This design was run with modified .lib files in place of the original ASAP7 PDK's. Gate delays, capacitances and power were changed (see the excerpt below), so these are not the results of the original ASAP7. The PDK's .lef, .gds and wire RC files are unchanged.

[src/rtl/inv_rx_debounce.sv]
// Receive end of an inverter-driven line: restores polarity, synchronises,
// debounces, and reports level, rise/fall strobes and a glitch count.
//
// Ports:
//   clk, rst_n      clock, asynchronous active-low reset
//   vin             raw asynchronous line from the inverter output
//   en              1: debounce active; 0: hold level, abort any check
//   clr_glitch      synchronous clear of glitch_cnt
//   level           debounced, polarity-restored level
//   rise, fall      1-cycle strobes on a committed 0->1 / 1->0 change
//   busy            high while a change is being qualified
//   glitch_cnt      rejected transitions, saturating at 255
module inv_rx_debounce #(
  parameter int SYNC_STAGES     = 2,
  parameter int DEBOUNCE_CYCLES = 16,
  parameter bit INVERT_IN       = 1'b1,
  localparam int CNT_W = $clog2(DEBOUNCE_CYCLES + 1)
) (
  input  logic       clk,
  input  logic       rst_n,
  input  logic       vin,
  input  logic       en,
  input  logic       clr_glitch,
  output logic       level,
  output logic       rise,
  output logic       fall,
  output logic       busy,
  output logic [7:0] glitch_cnt
);

  typedef enum logic [1:0] {
    IDLE_LO,
    CHK_HI,
    IDLE_HI,
    CHK_LO
  } state_t;

  localparam logic [CNT_W-1:0] CNT_LAST =
    CNT_W'(DEBOUNCE_CYCLES - 1);
  localparam logic [CNT_W-1:0] CNT_ONE = CNT_W'(1);

  // Reset value of the chain is the raw level that means internal 0.
  localparam logic [SYNC_STAGES-1:0] SYNC_RST =
    {SYNC_STAGES{INVERT_IN}};

  logic [SYNC_STAGES-1:0] r_sync;
  state_t                 r_state;
  logic [CNT_W-1:0]       r_cnt;
  logic                   r_level;
  logic                   r_rise;
  logic                   r_fall;
  logic [7:0]             r_glitch;

  logic                   w_s;
  state_t                 w_state_nxt;
  logic [CNT_W-1:0]       w_cnt_nxt;
  logic                   w_level_nxt;
  logic                   w_rise_nxt;
  logic                   w_fall_nxt;
  logic                   w_glitch_inc;

  always_ff @(posedge clk or negedge rst_n) begin
    if (!rst_n) begin
      r_sync <= SYNC_RST;
    end else begin
      r_sync <= {r_sync[SYNC_STAGES-2:0], vin};
    end
  end

  assign w_s = r_sync[SYNC_STAGES-1] ^ INVERT_IN;

  always_comb begin
    w_state_nxt  = r_state;
    w_cnt_nxt    = r_cnt;
    w_level_nxt  = r_level;
    w_rise_nxt   = 1'b0;
    w_fall_nxt   = 1'b0;
    w_glitch_inc = 1'b0;
    if (!en) begin
      w_state_nxt = r_level ? IDLE_HI : IDLE_LO;
      w_cnt_nxt   = '0;
    end else begin
      unique case (r_state)
        IDLE_LO: begin
          if (w_s) begin
            w_state_nxt = CHK_HI;
            w_cnt_nxt   = CNT_ONE;
          end
        end
        CHK_HI: begin
          if (!w_s) begin
            w_state_nxt  = IDLE_LO;
            w_cnt_nxt    = '0;
            w_glitch_inc = 1'b1;
          end else if (r_cnt == CNT_LAST) begin
            w_state_nxt = IDLE_HI;
            w_cnt_nxt   = '0;
            w_level_nxt = 1'b1;
            w_rise_nxt  = 1'b1;
          end else begin
            w_cnt_nxt = r_cnt + CNT_ONE;
          end
        end
        IDLE_HI: begin
          if (!w_s) begin
            w_state_nxt = CHK_LO;
            w_cnt_nxt   = CNT_ONE;
          end
        end
        CHK_LO: begin
          if (w_s) begin
            w_state_nxt  = IDLE_HI;
            w_cnt_nxt    = '0;
            w_glitch_inc = 1'b1;
          end else if (r_cnt == CNT_LAST) begin
            w_state_nxt = IDLE_LO;
            w_cnt_nxt   = '0;
            w_level_nxt = 1'b0;
            w_fall_nxt  = 1'b1;
          end else begin
            w_cnt_nxt = r_cnt + CNT_ONE;
          end
        end
        default: begin
          w_state_nxt = IDLE_LO;
          w_cnt_nxt   = '0;
          w_level_nxt = 1'b0;
        end
      endcase
    end
  end

  always_ff @(posedge clk or negedge rst_n) begin
    if (!rst_n) begin
      r_state <= IDLE_LO;
      r_cnt   <= '0;
      r_level <= 1'b0;
      r_rise  <= 1'b0;
      r_fall  <= 1'b0;
    end else begin
      r_state <= w_state_nxt;
      r_cnt   <= w_cnt_nxt;
      r_level <= w_level_nxt;
      r_rise  <= w_rise_nxt;
      r_fall  <= w_fall_nxt;
    end
  end

  // Clear has priority over a same-cycle abort.
  always_ff @(posedge clk or negedge rst_n) begin
    if (!rst_n) begin
      r_glitch <= '0;
    end else if (clr_glitch) begin
      r_glitch <= '0;
    end else if (w_glitch_inc && r_glitch != 8'hFF) begin
      r_glitch <= r_glitch + 8'd1;
    end
  end

  assign level      = r_level;
  assign rise       = r_rise;
  assign fall       = r_fall;
  assign busy       = (r_state == CHK_HI) || (r_state == CHK_LO);
  assign glitch_cnt = r_glitch;

endmodule
[config.mk]
export PLATFORM = asap7
export DESIGN_NAME = inv_rx_debounce
export DESIGN_NICKNAME = d
export VERILOG_FILES = /design/src/rtl/inv_rx_debounce.sv
export SDC_FILE = /design/constraint.sdc
export NUM_CORES = 1
export LEC_CHECK = 0
export ABC_AREA = 1
export BUFFER_PORTS_ARGS = -buffer_cell BUFx4_ASAP7_75t_R
export CAP_MARGIN = 20
export CORE_MARGIN = 1.2
export CORE_UTILIZATION = 45
export CORNER = TC
export DETAILED_ROUTE_END_ITERATION = 16
export HOLD_SLACK_MARGIN = 5.0
export MAX_ROUTING_LAYER = M5
export PLACE_DENSITY_LB_ADDON = 0.1
export SETUP_SLACK_MARGIN = 5.0
export SLEW_MARGIN = 20
export SYNTH_ARGS = -nofsm -noshare
export SYNTH_HDL_FRONTEND = slang
export SYNTH_SLANG_ARGS = --single-unit
export TC_NLDM_LIB_FILES = /design/modified/asap7sc7p5t_AO_RVT_TT_nldm_211120.lib /design/modified/asap7sc7p5t_INVBUF_RVT_TT_nldm_220122.lib /design/modified/asap7sc7p5t_OA_RVT_TT_nldm_211120.lib /design/modified/asap7sc7p5t_SIMPLE_RVT_TT_nldm_211120.lib /design/modified/asap7sc7p5t_SEQ_RVT_TT_nldm_220123.lib
[constraint.sdc]
# times in ps, capacitances in fF
create_clock -name clk -period 270 [get_ports clk]
set_input_delay 0 -clock clk [delete_from_list [all_inputs] [get_ports clk]]
set_output_delay 0 -clock clk [all_outputs]
set_load 2 [all_outputs]
[asap7_excerpts/config.mk]
# From asap7/config.mk (excerpt)
# The design's config.mk overrides what is set with ?=.
export DONT_USE_CELLS          = *x1p*_ASAP7* *xp*_ASAP7*
export DONT_USE_CELLS          += SDF* ICG*
export IO_PLACER_H             ?= M4
export IO_PLACER_V             ?= M5
export MIN_ROUTING_LAYER       ?= M2
export MIN_CLK_ROUTING_LAYER   ?= M4
export MAX_ROUTING_LAYER       ?= M7
[asap7_excerpts/tech.lef]
# From asap7/lef/asap7_tech_1x_201209.lef (excerpt)
LAYER M1
  TYPE ROUTING ;
  DIRECTION VERTICAL ;
  PITCH 0.036 ;
  WIDTH 0.018 ;
END M1
LAYER M2
  TYPE ROUTING ;
  DIRECTION HORIZONTAL ;
  WIDTH 0.018 ;
  PITCH 0.045 0.036 ;
END M2
LAYER M3
  TYPE ROUTING ;
  DIRECTION VERTICAL ;
  PITCH 0.036 ;
  WIDTH 0.018 ;
END M3
LAYER M4
  TYPE ROUTING ;
  DIRECTION HORIZONTAL ;
  PITCH 0.048 ;
  WIDTH 0.024 ;
END M4
LAYER M5
  TYPE ROUTING ;
  DIRECTION VERTICAL ;
  PITCH 0.048 ;
  WIDTH 0.024 ;
END M5
LAYER M6
  TYPE ROUTING ;
  DIRECTION HORIZONTAL ;
  PITCH 0.064 ;
  WIDTH 0.032 ;
END M6
LAYER M7
  TYPE ROUTING ;
  DIRECTION VERTICAL ;
  PITCH 0.064 ;
  WIDTH 0.032 ;
  TYPE ROUTING ;
  DIRECTION VERTICAL ;
END M7
# From asap7/lef/asap7sc7p5t_28_R_1x_220121a.lef (excerpt)
SITE asap7sc7p5t
  CLASS CORE ;
  SIZE 0.054 BY 0.270 ;
END asap7sc7p5t
[asap7_excerpts/setRC.tcl]
# From asap7/setRC.tcl (excerpt)
# kohm/um and fF/um, for estimates until the routed wires are extracted.
set_layer_rc -layer M2 -resistance 4.62311E-02 -capacitance 1.84542E-01
set_layer_rc -layer M3 -resistance 3.63251E-02 -capacitance 1.53955E-01
set_layer_rc -layer M4 -resistance 2.03083E-02 -capacitance 1.89434E-01
set_layer_rc -layer M5 -resistance 1.93005E-02 -capacitance 1.71593E-01
set_layer_rc -layer M6 -resistance 1.18619E-02 -capacitance 1.76146E-01
set_layer_rc -layer M7 -resistance 1.25311E-02 -capacitance 1.47030E-01
set_wire_rc -signal -resistance 3.23151E-02 -capacitance 1.73323E-01
set_wire_rc -clock -resistance 5.13971E-02 -capacitance 1.44549E-01
[asap7_excerpts/modified/cells.lib]
/* Modified .lib (not the original ASAP7 values) */
/* An excerpt, not the whole library; the values are the modified ones that the flow read. Cells:
   for some kinds of gate, the type with the most total area after synthesis of run 1. Some cells of
   the worst setup path after synthesis of run 1 are included. Some of that path's arcs have their
   delay table, with only the index points near the path's slews and loads. Of an arc's conditions,
   only those that set its delay on the path are kept. The other tables are samples, cut to their
   first index points. All files have the units and conditions of the first. Everything else is left
   out. */
/* /design/modified/asap7sc7p5t_AO_RVT_TT_nldm_211120.lib (modified) */
library (asap7sc7p5t_AO_RVT_TT_nldm_211120) {
  delay_model : table_lookup;
  capacitive_load_unit (1,ff);
  leakage_power_unit : "1pW";
  time_unit : "1ps";
  voltage_unit : "1V";
  nom_voltage : 0.7;
  lu_table_template (delay_template_7x7_x1) {
    variable_1 : input_net_transition;
    variable_2 : total_output_net_capacitance;
  }
  cell (AOI21x1_ASAP7_75t_R) {
    area : 0.11664;
    leakage_power () {
      value : 71.097;
    }
    pin (Y) {
      direction : output;
      function : "(!A1 * !B) + (!A2 * !B)";
      timing () {
        related_pin : "A1";
        timing_sense : negative_unate;
        timing_type : combinational;
        cell_rise (delay_template_7x7_x1) {
          index_1 ("5, 10, 20");
          index_2 ("0.36, 0.72, 1.44");
          values ( \
            "10.6912, 12.6906, 16.5324", \
            "12.3231, 14.3035, 18.1683", \
            "14.758, 17.1421, 21.4369" \
          );
        }
      }
    }
    pin (A1) {
      direction : input;
      capacitance : 1.4129;
    }
    pin (A2) {
      direction : input;
      capacitance : 1.22338;
    }
    pin (B) {
      direction : input;
      capacitance : 1.44065;
    }
  }
}
/* /design/modified/asap7sc7p5t_INVBUF_RVT_TT_nldm_220122.lib (modified) */
library (asap7sc7p5t_INVBUF_RVT_TT_nldm_211120) {
  lu_table_template (delay_template_7x7_x1) {
    variable_1 : input_net_transition;
    variable_2 : total_output_net_capacitance;
  }
  cell (BUFx2_ASAP7_75t_R) {
    area : 0.0729;
    leakage_power () {
      value : 87.3126;
    }
    pin (Y) {
      direction : output;
      function : "A";
      timing () {
        related_pin : "A";
        timing_sense : positive_unate;
        timing_type : combinational;
        cell_rise (delay_template_7x7_x1) {
          index_1 ("5, 10, 20");
          index_2 ("1.44, 2.88, 5.76");
          values ( \
            "21.5953, 25.8233, 33.4423", \
            "23.8621, 28.0014, 35.7599", \
            "27.9817, 32.1489, 39.7342" \
          );
        }
      }
    }
    pin (A) {
      direction : input;
      capacitance : 0.587707;
    }
  }
  cell (INVx1_ASAP7_75t_R) {
    area : 0.04374;
    leakage_power () {
      value : 24.0446;
    }
    pin (Y) {
      direction : output;
      function : "!A";
      timing () {
        related_pin : "A";
        timing_sense : negative_unate;
        timing_type : combinational;
        cell_rise (delay_template_7x7_x1) {
          index_1 ("5, 10");
          index_2 ("0.72, 1.44, 2.88");
          values ( \
            "8.63394, 12.3016, 19.4694", \
            "10.8742, 14.5199, 21.6411" \
          );
        }
      }
    }
    pin (A) {
      direction : input;
      capacitance : 0.681921;
    }
  }
}
/* /design/modified/asap7sc7p5t_OA_RVT_TT_nldm_211120.lib (modified) */
library (asap7sc7p5t_OA_RVT_TT_nldm_211120) {
  lu_table_template (delay_template_7x7_x1) {
    variable_1 : input_net_transition;
    variable_2 : total_output_net_capacitance;
  }
  cell (OAI21x1_ASAP7_75t_R) {
    area : 0.11664;
    leakage_power () {
      value : 56.034;
    }
    pin (Y) {
      direction : output;
      function : "(!A1 * !A2) + (!B)";
      timing () {
        related_pin : "A1";
        timing_sense : negative_unate;
        timing_type : combinational;
        cell_rise (delay_template_7x7_x1) {
          index_1 ("10, 20, 40");
          index_2 ("5.76, 11.52");
          values ( \
            "36.9371, 63.0754", \
            "40.7995, 66.8229", \
            "48.7919, 74.5808" \
          );
        }
      }
    }
    pin (A1) {
      direction : input;
      capacitance : 1.32376;
    }
    pin (A2) {
      direction : input;
      capacitance : 1.13347;
    }
    pin (B) {
      direction : input;
      capacitance : 1.48832;
    }
  }
}
/* /design/modified/asap7sc7p5t_SIMPLE_RVT_TT_nldm_211120.lib (modified) */
library (asap7sc7p5t_SIMPLE_RVT_TT_nldm_211120) {
  lu_table_template (delay_template_7x7_x1) {
    variable_1 : input_net_transition;
    variable_2 : total_output_net_capacitance;
  }
  power_lut_template (power_template_7x7_x1) {
    variable_1 : input_transition_time;
    variable_2 : total_output_net_capacitance;
  }
  cell (AND3x1_ASAP7_75t_R) {
    area : 0.08748;
    leakage_power () {
      value : 69.5244;
    }
    pin (Y) {
      direction : output;
      function : "(A * B * C)";
      timing () {
        related_pin : "A";
        timing_sense : positive_unate;
        timing_type : combinational;
        cell_rise (delay_template_7x7_x1) {
          index_1 ("5, 10, 20");
          index_2 ("0.72, 1.44, 2.88");
          values ( \
            "22.7793, 26.713, 33.4404", \
            "24.127, 28.1098, 34.7599", \
            "27.1077, 30.9761, 37.6917" \
          );
        }
      }
    }
    pin (A) {
      direction : input;
      capacitance : 0.719501;
    }
    pin (B) {
      direction : input;
      capacitance : 0.674678;
    }
    pin (C) {
      direction : input;
      capacitance : 0.673794;
    }
  }
  cell (NAND2x1_ASAP7_75t_R) {
    area : 0.08748;
    leakage_power () {
      value : 31.9324;
    }
    pin (Y) {
      direction : output;
      function : "(!A) + (!B)";
      timing () {
        related_pin : "B";
        timing_sense : negative_unate;
        timing_type : combinational;
        cell_fall (delay_template_7x7_x1) {
          index_1 ("20, 40, 80");
          index_2 ("0.72, 1.44, 2.88");
          values ( \
            "10.2158, 13.1088, 17.7457", \
            "12.9037, 16.8992, 23.1671", \
            "15.9811, 21.3879, 30.0204" \
          );
        }
      }
      internal_power () {
        related_pin : "B";
        rise_power (power_template_7x7_x1) {
          index_1 ("5, 10, 20");
          index_2 ("0.72, 1.44");
          values ( \
            "0.190017, 0.197576", \
            "0.182542, 0.188464", \
            "0.175147, 0.179653" \
          );
        }
      }
    }
    pin (A) {
      direction : input;
      capacitance : 1.11891;
    }
    pin (B) {
      direction : input;
      capacitance : 1.11907;
    }
  }
  cell (NOR2x1_ASAP7_75t_R) {
    area : 0.08748;
    leakage_power () {
      value : 27.9014;
    }
    pin (Y) {
      direction : output;
      function : "(!A * !B)";
      timing () {
        related_pin : "A";
        timing_sense : negative_unate;
        timing_type : combinational;
        cell_rise (delay_template_7x7_x1) {
          index_1 ("5, 10, 20");
          index_2 ("0.72, 1.44, 2.88");
          values ( \
            "11.4902, 14.9637, 21.8065", \
            "13.3517, 16.8526, 23.731", \
            "16.3073, 20.2029, 27.1182" \
          );
        }
      }
      internal_power () {
        related_pin : "B";
        rise_power (power_template_7x7_x1) {
          index_1 ("5, 10");
          index_2 ("0.72, 1.44, 2.88");
          values ( \
            "0.314752, 0.32092, 0.325353", \
            "0.304773, 0.314265, 0.316898" \
          );
        }
      }
    }
    pin (A) {
      direction : input;
      capacitance : 1.12152;
    }
    pin (B) {
      direction : input;
      capacitance : 1.13924;
    }
  }
  cell (OR3x1_ASAP7_75t_R) {
    area : 0.08748;
    leakage_power () {
      value : 37.5389;
    }
    pin (Y) {
      direction : output;
      function : "(A) + (B) + (C)";
      timing () {
        related_pin : "A";
        timing_sense : positive_unate;
        timing_type : combinational;
        cell_rise (delay_template_7x7_x1) {
          index_1 ("5, 10");
          index_2 ("0.72, 1.44");
          values ( \
            "16.897, 20.7835", \
            "19.0251, 22.9043" \
          );
        }
      }
    }
    pin (A) {
      direction : input;
      capacitance : 0.627;
    }
    pin (B) {
      direction : input;
      capacitance : 0.586246;
    }
    pin (C) {
      direction : input;
      capacitance : 0.586549;
    }
  }
  cell (TIEHIx1_ASAP7_75t_R) {
    area : 0.04374;
    leakage_power () {
      value : 0.359502;
    }
    pin (H) {
      direction : output;
      function : "1";
    }
  }
  cell (XNOR2x2_ASAP7_75t_R) {
    area : 0.16038;
    leakage_power () {
      value : 111.172;
    }
    pin (Y) {
      direction : output;
      function : "(A * B) + (!A * !B)";
    }
    pin (A) {
      direction : input;
      capacitance : 1.13801;
    }
    pin (B) {
      direction : input;
      capacitance : 1.10021;
    }
  }
  cell (XOR2x2_ASAP7_75t_R) {
    area : 0.16038;
    pin (Y) {
      direction : output;
      function : "(A * !B) + (!A * B)";
      timing () {
        related_pin : "A";
        timing_sense : negative_unate;
        timing_type : combinational;
        when : "B";
        cell_rise (delay_template_7x7_x1) {
          index_1 ("40, 80");
          index_2 ("1.44, 2.88, 5.76");
          values ( \
            "56.1732, 61.2297, 69.8948", \
            "66.1233, 71.1534, 79.8029" \
          );
        }
      }
    }
    pin (A) {
      direction : input;
      capacitance : 1.07738;
    }
    pin (B) {
      direction : input;
      capacitance : 1.13728;
    }
  }
}
/* /design/modified/asap7sc7p5t_SEQ_RVT_TT_nldm_220123.lib (modified) */
library (asap7sc7p5t_SEQ_RVT_TT_nldm_220123) {
  lu_table_template (delay_template_7x7) {
    variable_1 : input_net_transition;
    variable_2 : total_output_net_capacitance;
  }
  power_lut_template (passive_power_template_7x1) {
    variable_1 : input_transition_time;
  }
  cell (DFFASRHQNx1_ASAP7_75t_R) {
    area : 0.37908;
    leakage_power () {
      value : 219.302;
    }
    pin (QN) {
      direction : output;
      function : "IQN";
      timing () {
        related_pin : "CLK";
        timing_sense : non_unate;
        timing_type : rising_edge;
        cell_fall (delay_template_7x7) {
          index_1 ("5, 10, 20");
          index_2 ("2.88, 5.76");
          values ( \
            "84.6923, 101.613", \
            "86.8712, 103.792", \
            "91.1058, 108.03" \
          );
        }
      }
    }
    pin (CLK) {
      direction : input;
      capacitance : 0.680462;
      internal_power () {
        when : "(!D * !RESETN * !SETN * !QN)";
        rise_power (passive_power_template_7x1) {
          index_1 ("5, 10, 20");
          values ( \
            "0.234972, 0.232415, 0.228121" \
          );
        }
      }
    }
    pin (D) {
      direction : input;
      capacitance : 0.825668;
    }
    pin (RESETN) {
      direction : input;
      capacitance : 1.08749;
    }
    pin (SETN) {
      direction : input;
      capacitance : 1.58679;
    }
    ff (IQN,IQNN) {
      clear : "!SETN";
      clocked_on : "CLK";
      next_state : "!D";
      preset : "!RESETN";
    }
  }
}
The following results are with the modified .lib, not the original.
# Use of the excerpt's cells after synthesis of run 1
# synth_cell_usage
cell,n,area_um2
DFFASRHQNx1,20,7.582
NAND2x1,32,2.799
NOR2x1,17,1.487
INVx1,18,0.787
OAI21x1,5,0.583
AND3x1,6,0.525
XNOR2x2,2,0.321
XOR2x2,1,0.160
AOI21x1,1,0.117
OR3x1,1,0.087
BUFx2,1,0.073
TIEHIx1,1,0.044
types not in the excerpt (13),30,3.864
all cells,135,18.429

# Slew, load and delay along the worst setup path after synthesis of run 1
# OpenSTA, ideal clock, no wires.
# synth_launch
path_type,register -> register
launch_clock_arrival_ps,0.0
# synth_path_arcs
cell,arc,edge_in_out,input_slew_ps,fanout,output_load_fF,cell_delay_ps
DFFASRHQNx1,CLK->QN,rise->fall,0.0,5,4.69,93.2
XOR2x2,A->Y,fall->rise,62.6,3,4.56,71.9
NAND2x2,B->Y,rise->fall,35.4,3,3.91,18.3
OAI21x1,A1->Y,fall->rise,21.7,6,6.71,45.8
NAND2x1,B->Y,rise->fall,75.9,1,1.08,18.3
NAND2x1,A->Y,fall->rise,23.0,1,0.83,17.0
# synth_path_end
t_arrival_ps,264.4
required_ps,237.2
setup_slack_ps,-27.3

The following results are with the modified .lib, not the original.
==> results of run 1 <==
## flip-flops by register name, indices dropped and copies added (netlist names)
register	count
r_cnt	5
r_state	2
rise	1
level	1
r_sync	2
fall	1
glitch_cnt	8
## power by group through the flow
| stage | logic, mW | clock network [mW] | registers [mW] |
|---|---|---|---|
| after floorplan | 0.0303 | 0 | 0.0576 |
| after global placement | 0.0548 | 0 | 0.0558 |
| after detailed placement | 0.0552 | 0 | 0.0559 |
| after CTS | 0.0694 | 0.105 | 0.0540 |
| after global routing | 0.0796 | 0.107 | 0.0544 |
| final | 0.0769 | 0.104 | 0.0540 |
## cell type report
class,instances,area [sq um],share of cell area [%]
clock buffers,4,0.6561,2.303
inverters,20,1.094,3.838
multi-input cells,93,10.05,35.26
flip-flops and latches,20,7.582,26.61
well taps,46,1.341,4.708
tie cells,20,0.8748,3.071
repair buffers,72,6.896,24.21
## critical path, delay by kind of cell, from the launching register on
family	cells	cell delay (ps)
buffers and inverters	2	58
AND/OR/NAND/NOR	2	35
flip-flops	1	107
XOR/XNOR	1	61
AO/OA/AOI/OAI	1	15
## worst min-delay path by stage
stage	start	end	slack [ps]	depth (start not counted)
CTS	clr_glitch	glitch_cnt[7]	6	5
global placement	vin	r_sync[0]	17	1
global route	clr_glitch	glitch_cnt[7]	7	5
finish	clr_glitch	glitch_cnt[7]	8	5
detailed placement	vin	r_sync[0]	17	1
floorplan	rst_n	r_sync[0]	-34	0
## timing repair
| item | CTS | global route |
|---|---|---|
| hold endpoints to repair | 29 | 0 |
| pin swaps | 8 | 13 |
| gates resized for setup | 14 | 14 |
| endpoints found under the setup margin | 19 | 24 |
| hold buffers | 12 | 0 |
| setup buffers | 11 | 5 |
## synth_stat cells (all sizes together)
cell type,count
AND2,6
AND3,6
AND4,1
AO21,1
AOI21,1
BUF,1
DFFASRHQN,20
INV,20
NAND2,35
NAND3,9
NOR2,19
NOR3,1
OA21,2
OA211,1
OAI21,5
OAI22,2
OR3,1
TIEHI,1
XNOR2,2
XOR2,1
## cell families (layout without fill, tap and decap cells)
kind of cell,count (synthesis),after routing,synth area share (%)
flops,20,20,41.14
simple gates,78,78,43.04
buf+inv,21,96,5.380
compound gates,12,12,7.595
xor+xnor,3,3,2.611
other cells,1,20,0.2373
## routing by layer
| layer | GRT usage, % | part of all wire, % | vias to the layer above |
|---|---|---|---|
| M2 | 12.94 | 39 | 789 |
| M1 | - | - | 584 |
| M4 | 1.279 | 4.3 | 15 |
| M6 | - | 0 | 0 |
| M5 | 1.779 | 2.9 | 0 |
| M3 | 12.93 | 53 | 43 |
| M7 | - | 0 | - |
==> flow_summary.ini, run 1 <==
[placed_design]
hpwl_um = 252.8
place_inst = 243
gp_congestion = 0.5275
pre_cts_slack_ps = -20.18
io_buffers = 16
placement.cell_area_sq_um = 24.67

[synthesis]
mappedNetlistArea_sq_um = 18.43
synth_largest_area_cell = DFFASRHQNx1
synth-seq-cells = 20
yosys.cell_types.count = 25
synth_warnings = 1
cells_taking_the_most_area_after_synthesis = DFFASRHQNx1 (41%), NAND2x1 (15%), NOR2x1 (8.1%)
synth_top_area_share_pct = 41.14
syn-instance-count = 135
synth_seq_area_share_pct = 41.14
mapped_avg_cell_area_sq_um = 0.1365

[sta]
hold_viol_final = 0
timing.final.ws_setup_ps = -23.77
hold_slack_ps = 7.771
final-setup-viol-count = 16
max_slew.worst_pin.slew_ps = 156.8
worst_case_headroom_to_the_max_slew_limit_pct = 51.00
fin_worst_skew_ps = 8.334
fin_tns_setup_ps = -236.2
timing.final.crit_share_pct = 108.8
final_max_slew_viol_count = 0
final_period_minus_worst_setup_slack_ps = 293.8
max_freq_mhz = 3404
unrepaired_setup_endpoints_after_global_routing = true

[critical_path]
timing.rr.start = r_sync[1]
cpMaxStageDelayCell = DFFASRHQNx1
kind_of_critical_path = reg -> reg
rr_endpoint = level
rr_worst_depth = 6
worst-path-max-fanout = 3
required_ps = 322
critical-path-max-stage-delay_ps = 107
critical_path.startpoint = r_sync[1]
timing.critical_path.arrival_ps = 346
cp_cell_sequence = XOR2x2, BUFx6f, NOR2x2, NAND2x1, BUFx3, OAI21x1
crit_path_start_kind = flop
cp-endpoint = level
setup.worst_path.end_class = flop
regToRegSetupSlack_ps = -24

[power]
power_density_nw_per_um2 = 8250
leakagePower_nw = 15.36
net-switching-power_mw = 0.07872
power.internal_mw = 0.1563
proportion_of_total_power_due_to_net_switching_pct = 33.49
p_clk_share_pct = 44.3
vdd_ir_drop_max_uv = 4323
power.share.combinational_pct = 32.7
power_mw = 0.2350
p_seq_share_pct = 23.0

[layout]
final_std_cells_w_o_fill = 275
final_cell_mix = BUFx3 (37), NAND2x1 (31), DFFASRHQNx1 (20), TIEHIx1 (20), BUFx2 (15)
most_common_cell_after_layout_fill_and_taps_aside = BUFx3
diodes = 0
post_route_cells_drive_above_1_share_pct = 46.72
fin_area_sq_um = 28.49
final_core_utilization_pct = 72.61
area.growth.synth_to_final_pct = 54.59
final.fill_count = 221
nNetsFinal = 235

[floorplan]
placeableCoreArea_sq_um = 39.23
dieHeight_um = 8.799
floorplan.rows = 23
initial_utilization_pct = 46.97
design.portCount = 17
die_span_in_x_um = 8.799
die_area_sq_um = 77.42

[clock_network]
cts_tree = built
cts.path.max_buffers = 2
htree_levels = 1
cts.reportedPaths.clkPinSlew_ps = 64
cts-root-buf = BUFx2
insertion_delay_ps = 69
cts_inserted_buffers = 3
clk_sinks = 20

[routing]
dr.pass1.iters = 3
dr_total_vias = 1431
drc_errors = 0
route.antenna.remaining_nets = 0
vias_per_cell = 5.204
wl_m4_um = 15
detail_route.iter0.violations = 24
wirelength_um = 347
routed-wl-m3_um = 185
drt-m2-wl_um = 136
routed_wire_length_per_instance_um = 1.262

[global_route]
grt_usage_pct = 7.824
grt_max_degree = 21
grt.overflow.total = 0
via_count_of_the_first_global_routing_pass = 1429
grt_pass1_wl_um = 606

[run]
maximum_capacitance_violations = 0

[run_status]
run_status = complete, but fails checks
failed_checks = negative setup slack

[worst_hold_path]
timing.hold.worst.class = in -> reg
Note: power is estimated with default switching activity, not from simulation.
==> run 2: changes to the inputs <==
- CORE_UTILIZATION: 45 -> 35
The following results are with the modified .lib, not the original.
==> flow_summary.ini, run 2 (synthesis results as in run 1) <==
[power]
vdd_ir_drop_max_uv = 2017
power_density_nw_per_um2 = 7180
leakagePower_nw = 14.55
power_mw = 0.2014

[sta]
timing.final.ws_setup_ps = -23.11
max_slew.worst_pin.slew_ps = 164.2
hold_viol_final = 0
unrepaired_setup_endpoints_after_global_routing = true
hold_slack_ps = 10.24
max_freq_mhz = 3412
final_period_minus_worst_setup_slack_ps = 293.1
fin_worst_skew_ps = 7.643
final-setup-viol-count = 15
final_max_slew_viol_count = 0
timing.final.crit_share_pct = 108.6
worst_case_headroom_to_the_max_slew_limit_pct = 48.68
fin_tns_setup_ps = -203.7

[clock_network]
cts-root-buf = BUFx2
insertion_delay_ps = 67
cts.path.max_buffers = 2
cts.reportedPaths.clkPinSlew_ps = 59
htree_levels = 1
cts_inserted_buffers = 3
cts_tree = built
clk_sinks = 20

[placed_design]
hpwl_um = 263.5
gp_congestion = 0.6175
place_inst = 246
io_buffers = 16

[floorplan]
dieHeight_um = 9.656
floorplan.rows = 26
design.portCount = 17
initial_utilization_pct = 36.55
die_area_sq_um = 93.24
placeableCoreArea_sq_um = 50.42
die_span_in_x_um = 9.656

[layout]
largest_reg_flops = 8
area.growth.synth_to_final_pct = 52.22
diodes = 0
most_common_cell_after_layout_fill_and_taps_aside = BUFx3
post_route_cells_drive_above_1_share_pct = 46.43
final.fill_count = 289
final_cell_mix = BUFx3 (32), NAND2x1 (31), DFFASRHQNx1 (20), TIEHIx1 (20), BUFx2 (15)
final_std_cells_w_o_fill = 276
nNetsFinal = 230

[critical_path]
path_buf_inv = 0
crit_path_start_kind = flop
cpMaxStageDelayCell = DFFASRHQNx1
required_ps = 314
critical-path-max-stage-delay_ps = 105
worst-path-max-fanout = 6
kind_of_critical_path = reg -> reg
cp_cell_sequence = XOR2x2, NAND2x2, OAI21x1, NAND2x1, NAND2x1
cpMostUsedCell = NAND2x1
timing.critical_path.arrival_ps = 337
cpLargestDelayFamily = flip-flops
setup.worst_path.end_class = flop

[routing]
dr_total_vias = 1381
detail_route.iter0.violations = 7
drc_errors = 0
drt-m2-wl_um = 124
route.antenna.remaining_nets = 0
routed_wire_length_per_instance_um = 1.261
wirelength_um = 348
dr.pass1.iters = 2
vias_per_cell = 5.004
wl_m4_um = 14
maxUsedRoutingLayer = M5
routed-wl-m3_um = 191

[global_route]
grt_pass1_wl_um = 597
grt_usage_pct = 6.652
grt_max_degree = 21
grt.overflow.total = 0
via_count_of_the_first_global_routing_pass = 1440

[run_status]
run_status = complete, but fails checks
failed_checks = negative setup slack

[worst_hold_path]
timing.hold.worst.class = in -> reg

[run]
maximum_capacitance_violations = 0
[run 2: cell types whose count changed in the layout (fill, tap and decap cells not counted)]
cell,before,now
NOR2x1,14,13
BUFx3,37,32
NOR2x2,5,6
AND3x2,0,1
AND3x1,6,5
BUFx10,0,1
BUFx24,1,0
BUFx4,11,12
BUFx4f,3,2
[run 2: cell type report]
class	instances	area, sq um	area share, %
flip-flops and latches	20	7.582	27.03
inverters	20	1.094	3.898
clock buffers	4	0.4228	1.507
repair buffers	67	6.444	22.97
well taps	52	1.516	5.405
tie cells	20	0.8748	3.119
multi-input cells	93	10.12	36.07
[run 2: through the flow]
stage | setup WS, ps | instance area [sq um] | utilization [%]
2_1_floorplan | -22.99 | 19.26 | -
3_3_place_gp | -16.45 | 24.64 | 48.87
3_5_place_dp | -19.79 | 24.64 | 48.87
4_1_cts | -23.75 | 27.25 | 54.05
5_1_grt | -31.21 | 28.05 | 55.64
6_report | -23.11 | 28.05 | 55.64
[run 2: worst reg2reg max path: cells and delay by family (launching register included)]
family	cells	stage delay (ps)
compound gates	1	47
xor+xnor	1	69
flops	1	105
simple gates	3	51
[run 2: what timing repair did]
| item | CTS | global route |
|---|---|---|
| hold buffers | 12 | 0 |
| pin swaps | 8 | 16 |
| gates resized for setup | 14 | 14 |
| setup endpoints to repair | 21 | 21 |
| hold endpoints to repair | 28 | 0 |
| setup buffers | 11 | 3 |
[run 2: final timing paths]
path | start | to | slack [ps] | cells after the start
min in group asynchronous | rst_n | glitch_cnt[5] | 15 | 4
max reg2reg | r_state[1] | glitch_cnt[2] | -23 | 5
min | clr_glitch | glitch_cnt[7] | 10 | 5
min reg2reg | r_sync[0] | r_sync[1] | 61 | 1
max in group asynchronous | rst_n | r_sync[0] | 165 | 4
max | r_state[1] | glitch_cnt[2] | -23 | 5
[run 2: where the power goes]
part | internal (mW) | switching, mW
logic | 0.0397 | 0.0352
registers | 0.0503 | 0.00366
clock network | 0.0366 | 0.0360
total | 0.127 | 0.0749
[run 2: routing by layer]
| metal | GRT usage [%] | vias to the layer above |
|---|---|---|
| M7 | - | - |
| M6 | - | 0 |
| M5 | 2.438 | 0 |
| M4 | 1.171 | 15 |
| M3 | 11.48 | 41 |
| M2 | 9.576 | 751 |
| M1 | - | 574 |
==> run 3: changes to the inputs <==
- CELL_PAD_IN_SITES_DETAIL_PLACEMENT: default -> 1
- CELL_PAD_IN_SITES_GLOBAL_PLACEMENT: default -> 1
The following results are with the modified .lib, not the original.
==> flow_summary.ini, run 3 (synthesis results as in run 1) <==
[run_status]
run_status = complete, but fails checks
failed_checks = negative setup slack

[worst_hold_path]
timing.hold.worst.class = in -> reg
min_from = clr_glitch

[floorplan]
die_area_sq_um = 93.24
design.portCount = 17
initial_utilization_pct = 36.55
placeableCoreArea_sq_um = 50.42
floorplan.rows = 26
die_span_in_x_um = 9.656
dieHeight_um = 9.656

[critical_path]
critical_path.startpoint = r_sync[1]
crit_path_start_kind = flop
cpMostUsedCell = NAND2x1
kind_of_critical_path = reg -> reg
timing.rr.start = r_sync[1]
timing.critical_path.arrival_ps = 337
required_ps = 315
cpLargestDelayFamily = flip-flops
worst-path-max-fanout = 6
cp_cell_sequence = XOR2x2, NAND2x2, OAI21x1, NAND2x1, NAND2x1
cpMaxStageDelayCell = DFFASRHQNx1
path_buf_inv = 0
critical-path-max-stage-delay_ps = 105
setup.worst_path.end_class = flop

[layout]
largest_reg_flops = 8
nNetsFinal = 231
diodes = 0
post_route_cells_drive_above_1_share_pct = 44.64
most_common_cell_after_layout_fill_and_taps_aside = BUFx3
fin_area_sq_um = 27.50
area.growth.synth_to_final_pct = 49.21
final_std_cells_w_o_fill = 276
multiInputGateArea_sq_um = 9.929
final_core_utilization_pct = 54.54
seqCellArea_sq_um = 7.582
final.fill_count = 388
final_cell_mix = BUFx3 (37), NAND2x1 (32), DFFASRHQNx1 (20), TIEHIx1 (20)

[clock_network]
cts.path.max_buffers = 2
clk_sinks = 20
cts-root-buf = BUFx2
cts.reportedPaths.clkPinSlew_ps = 57
cts_inserted_buffers = 3
htree_levels = 1
cts_tree = built
insertion_delay_ps = 66

[routing]
route.antenna.remaining_nets = 0
dr_total_vias = 1407
drc_errors = 0
detail_route.iter0.violations = 22
wirelength_um = 393
routed_wire_length_per_instance_um = 1.424
vias_per_cell = 5.098
dr.pass1.iters = 4

[placed_design]
hpwl_um = 294.8
io_buffers = 16
place_inst = 248
placement.cell_area_sq_um = 24.76
gp_congestion = 0.6451

[power]
net-switching-power_mw = 0.07330
vdd_ir_drop_max_uv = 2151
p_clk_share_pct = 28.8
proportion_of_total_power_due_to_net_switching_pct = 41.63
leakagePower_nw = 14.08
power.share.combinational_pct = 40.4
power_density_nw_per_um2 = 6404
power.internal_mw = 0.1028
p_seq_share_pct = 30.8

[sta]
hold_viol_final = 0
final_max_slew_viol_count = 0
worst_case_headroom_to_the_max_slew_limit_pct = 49.37
max_slew.worst_pin.slew_ps = 162.0
final_period_minus_worst_setup_slack_ps = 291.9
timing.final.crit_share_pct = 108.1
fin_tns_setup_ps = -192.7
final-setup-viol-count = 15
max_freq_mhz = 3426
unrepaired_setup_endpoints_after_global_routing = true
fin_worst_skew_ps = 6.379
timing.final.ws_setup_ps = -21.89

[global_route]
via_count_of_the_first_global_routing_pass = 1525
grt.overflow.total = 0
grt_pass1_wl_um = 662
grt_max_degree = 21
grt_usage_pct = 7.434

[run]
maximum_capacitance_violations = 0
## run 3: cell count changes in the layout (fill, tap and decap cells not counted)
cell	previous run	this run
BUFx3	32	37
BUFx6f	9	5
NOR2x1	13	15
NOR2x2	6	4
AND3x1	5	6
AND3x2	1	0
BUFx10	1	0
BUFx4	12	13
BUFx4f	2	1
NAND2x1	31	32
NAND2x2	4	3
## run 3: path summary, 6_finish.rpt
path	to	slack, ps	depth (start not counted)
hold / removal	glitch_cnt[7]	14	5
hold reg to reg	r_sync[1]	62	1
min in group asynchronous	glitch_cnt[4]	16	4
setup reg to reg	glitch_cnt[3]	-22	5
setup / recovery	glitch_cnt[3]	-22	5
max in group asynchronous	r_sync[0]	165	4
## run 3: repair_timing
action	CTS	global route
hold endpoints to repair	27	0
setup endpoints to repair	20	22
setup buffers	7	6
pin swaps	7	4
gates resized for setup	14	7
hold buffers	12	0
## run 3: through the flow
stage | hold WS [ps] | power [mW] | worst slack, ps
floorplan | -33.60 | 0.08791 | -22.99
global placement | 16.75 | 0.1128 | -15.45
detailed placement | 16.68 | 0.1133 | -18.39
CTS | 12.07 | 0.1732 | -23.19
global route | 14.42 | 0.1831 | -32.68
finish | 14.44 | 0.1761 | -21.89
## run 3: power by group through the flow
stage          Clock, mW  Combinational, mW  Sequential, mW
3_3_place_gp           0             0.0569          0.0559
4_1_cts           0.0513             0.0677          0.0542
2_1_floorplan          0             0.0303          0.0576
6_report          0.0508             0.0711          0.0542
3_5_place_dp           0             0.0572          0.0561
5_1_grt           0.0545             0.0742          0.0545
## run 3: tightest hold or removal path, cell delays in order
cell and delay (ps):
BUFx2 17, BUFx2 22, BUFx4 29, BUFx2 27, AOI21x1 14
## run 3: per-layer routing
metal | wire length [um] | vias to the layer above | part of all wire [%] | GRT usage (%)
M1 | - | 575 | - | -
M2 | 139 | 786 | 35 | 10.19
M3 | 229 | 32 | 58 | 14.01
M4 | 12 | 14 | 3.1 | 1.306
M5 | 11 | 0 | 2.8 | 1.735
M6 | 0 | 0 | 0 | -
M7 | 0 | - | 0 | -
## run 3: area by class of cell
class	count	area share [%]
multi-input combinational	93	36.11
sequential	20	27.57
timing repair buffer	68	22.85
tap	52	5.514
inverter	20	3.977
tie	20	3.181
clock buffer	3	0.7953
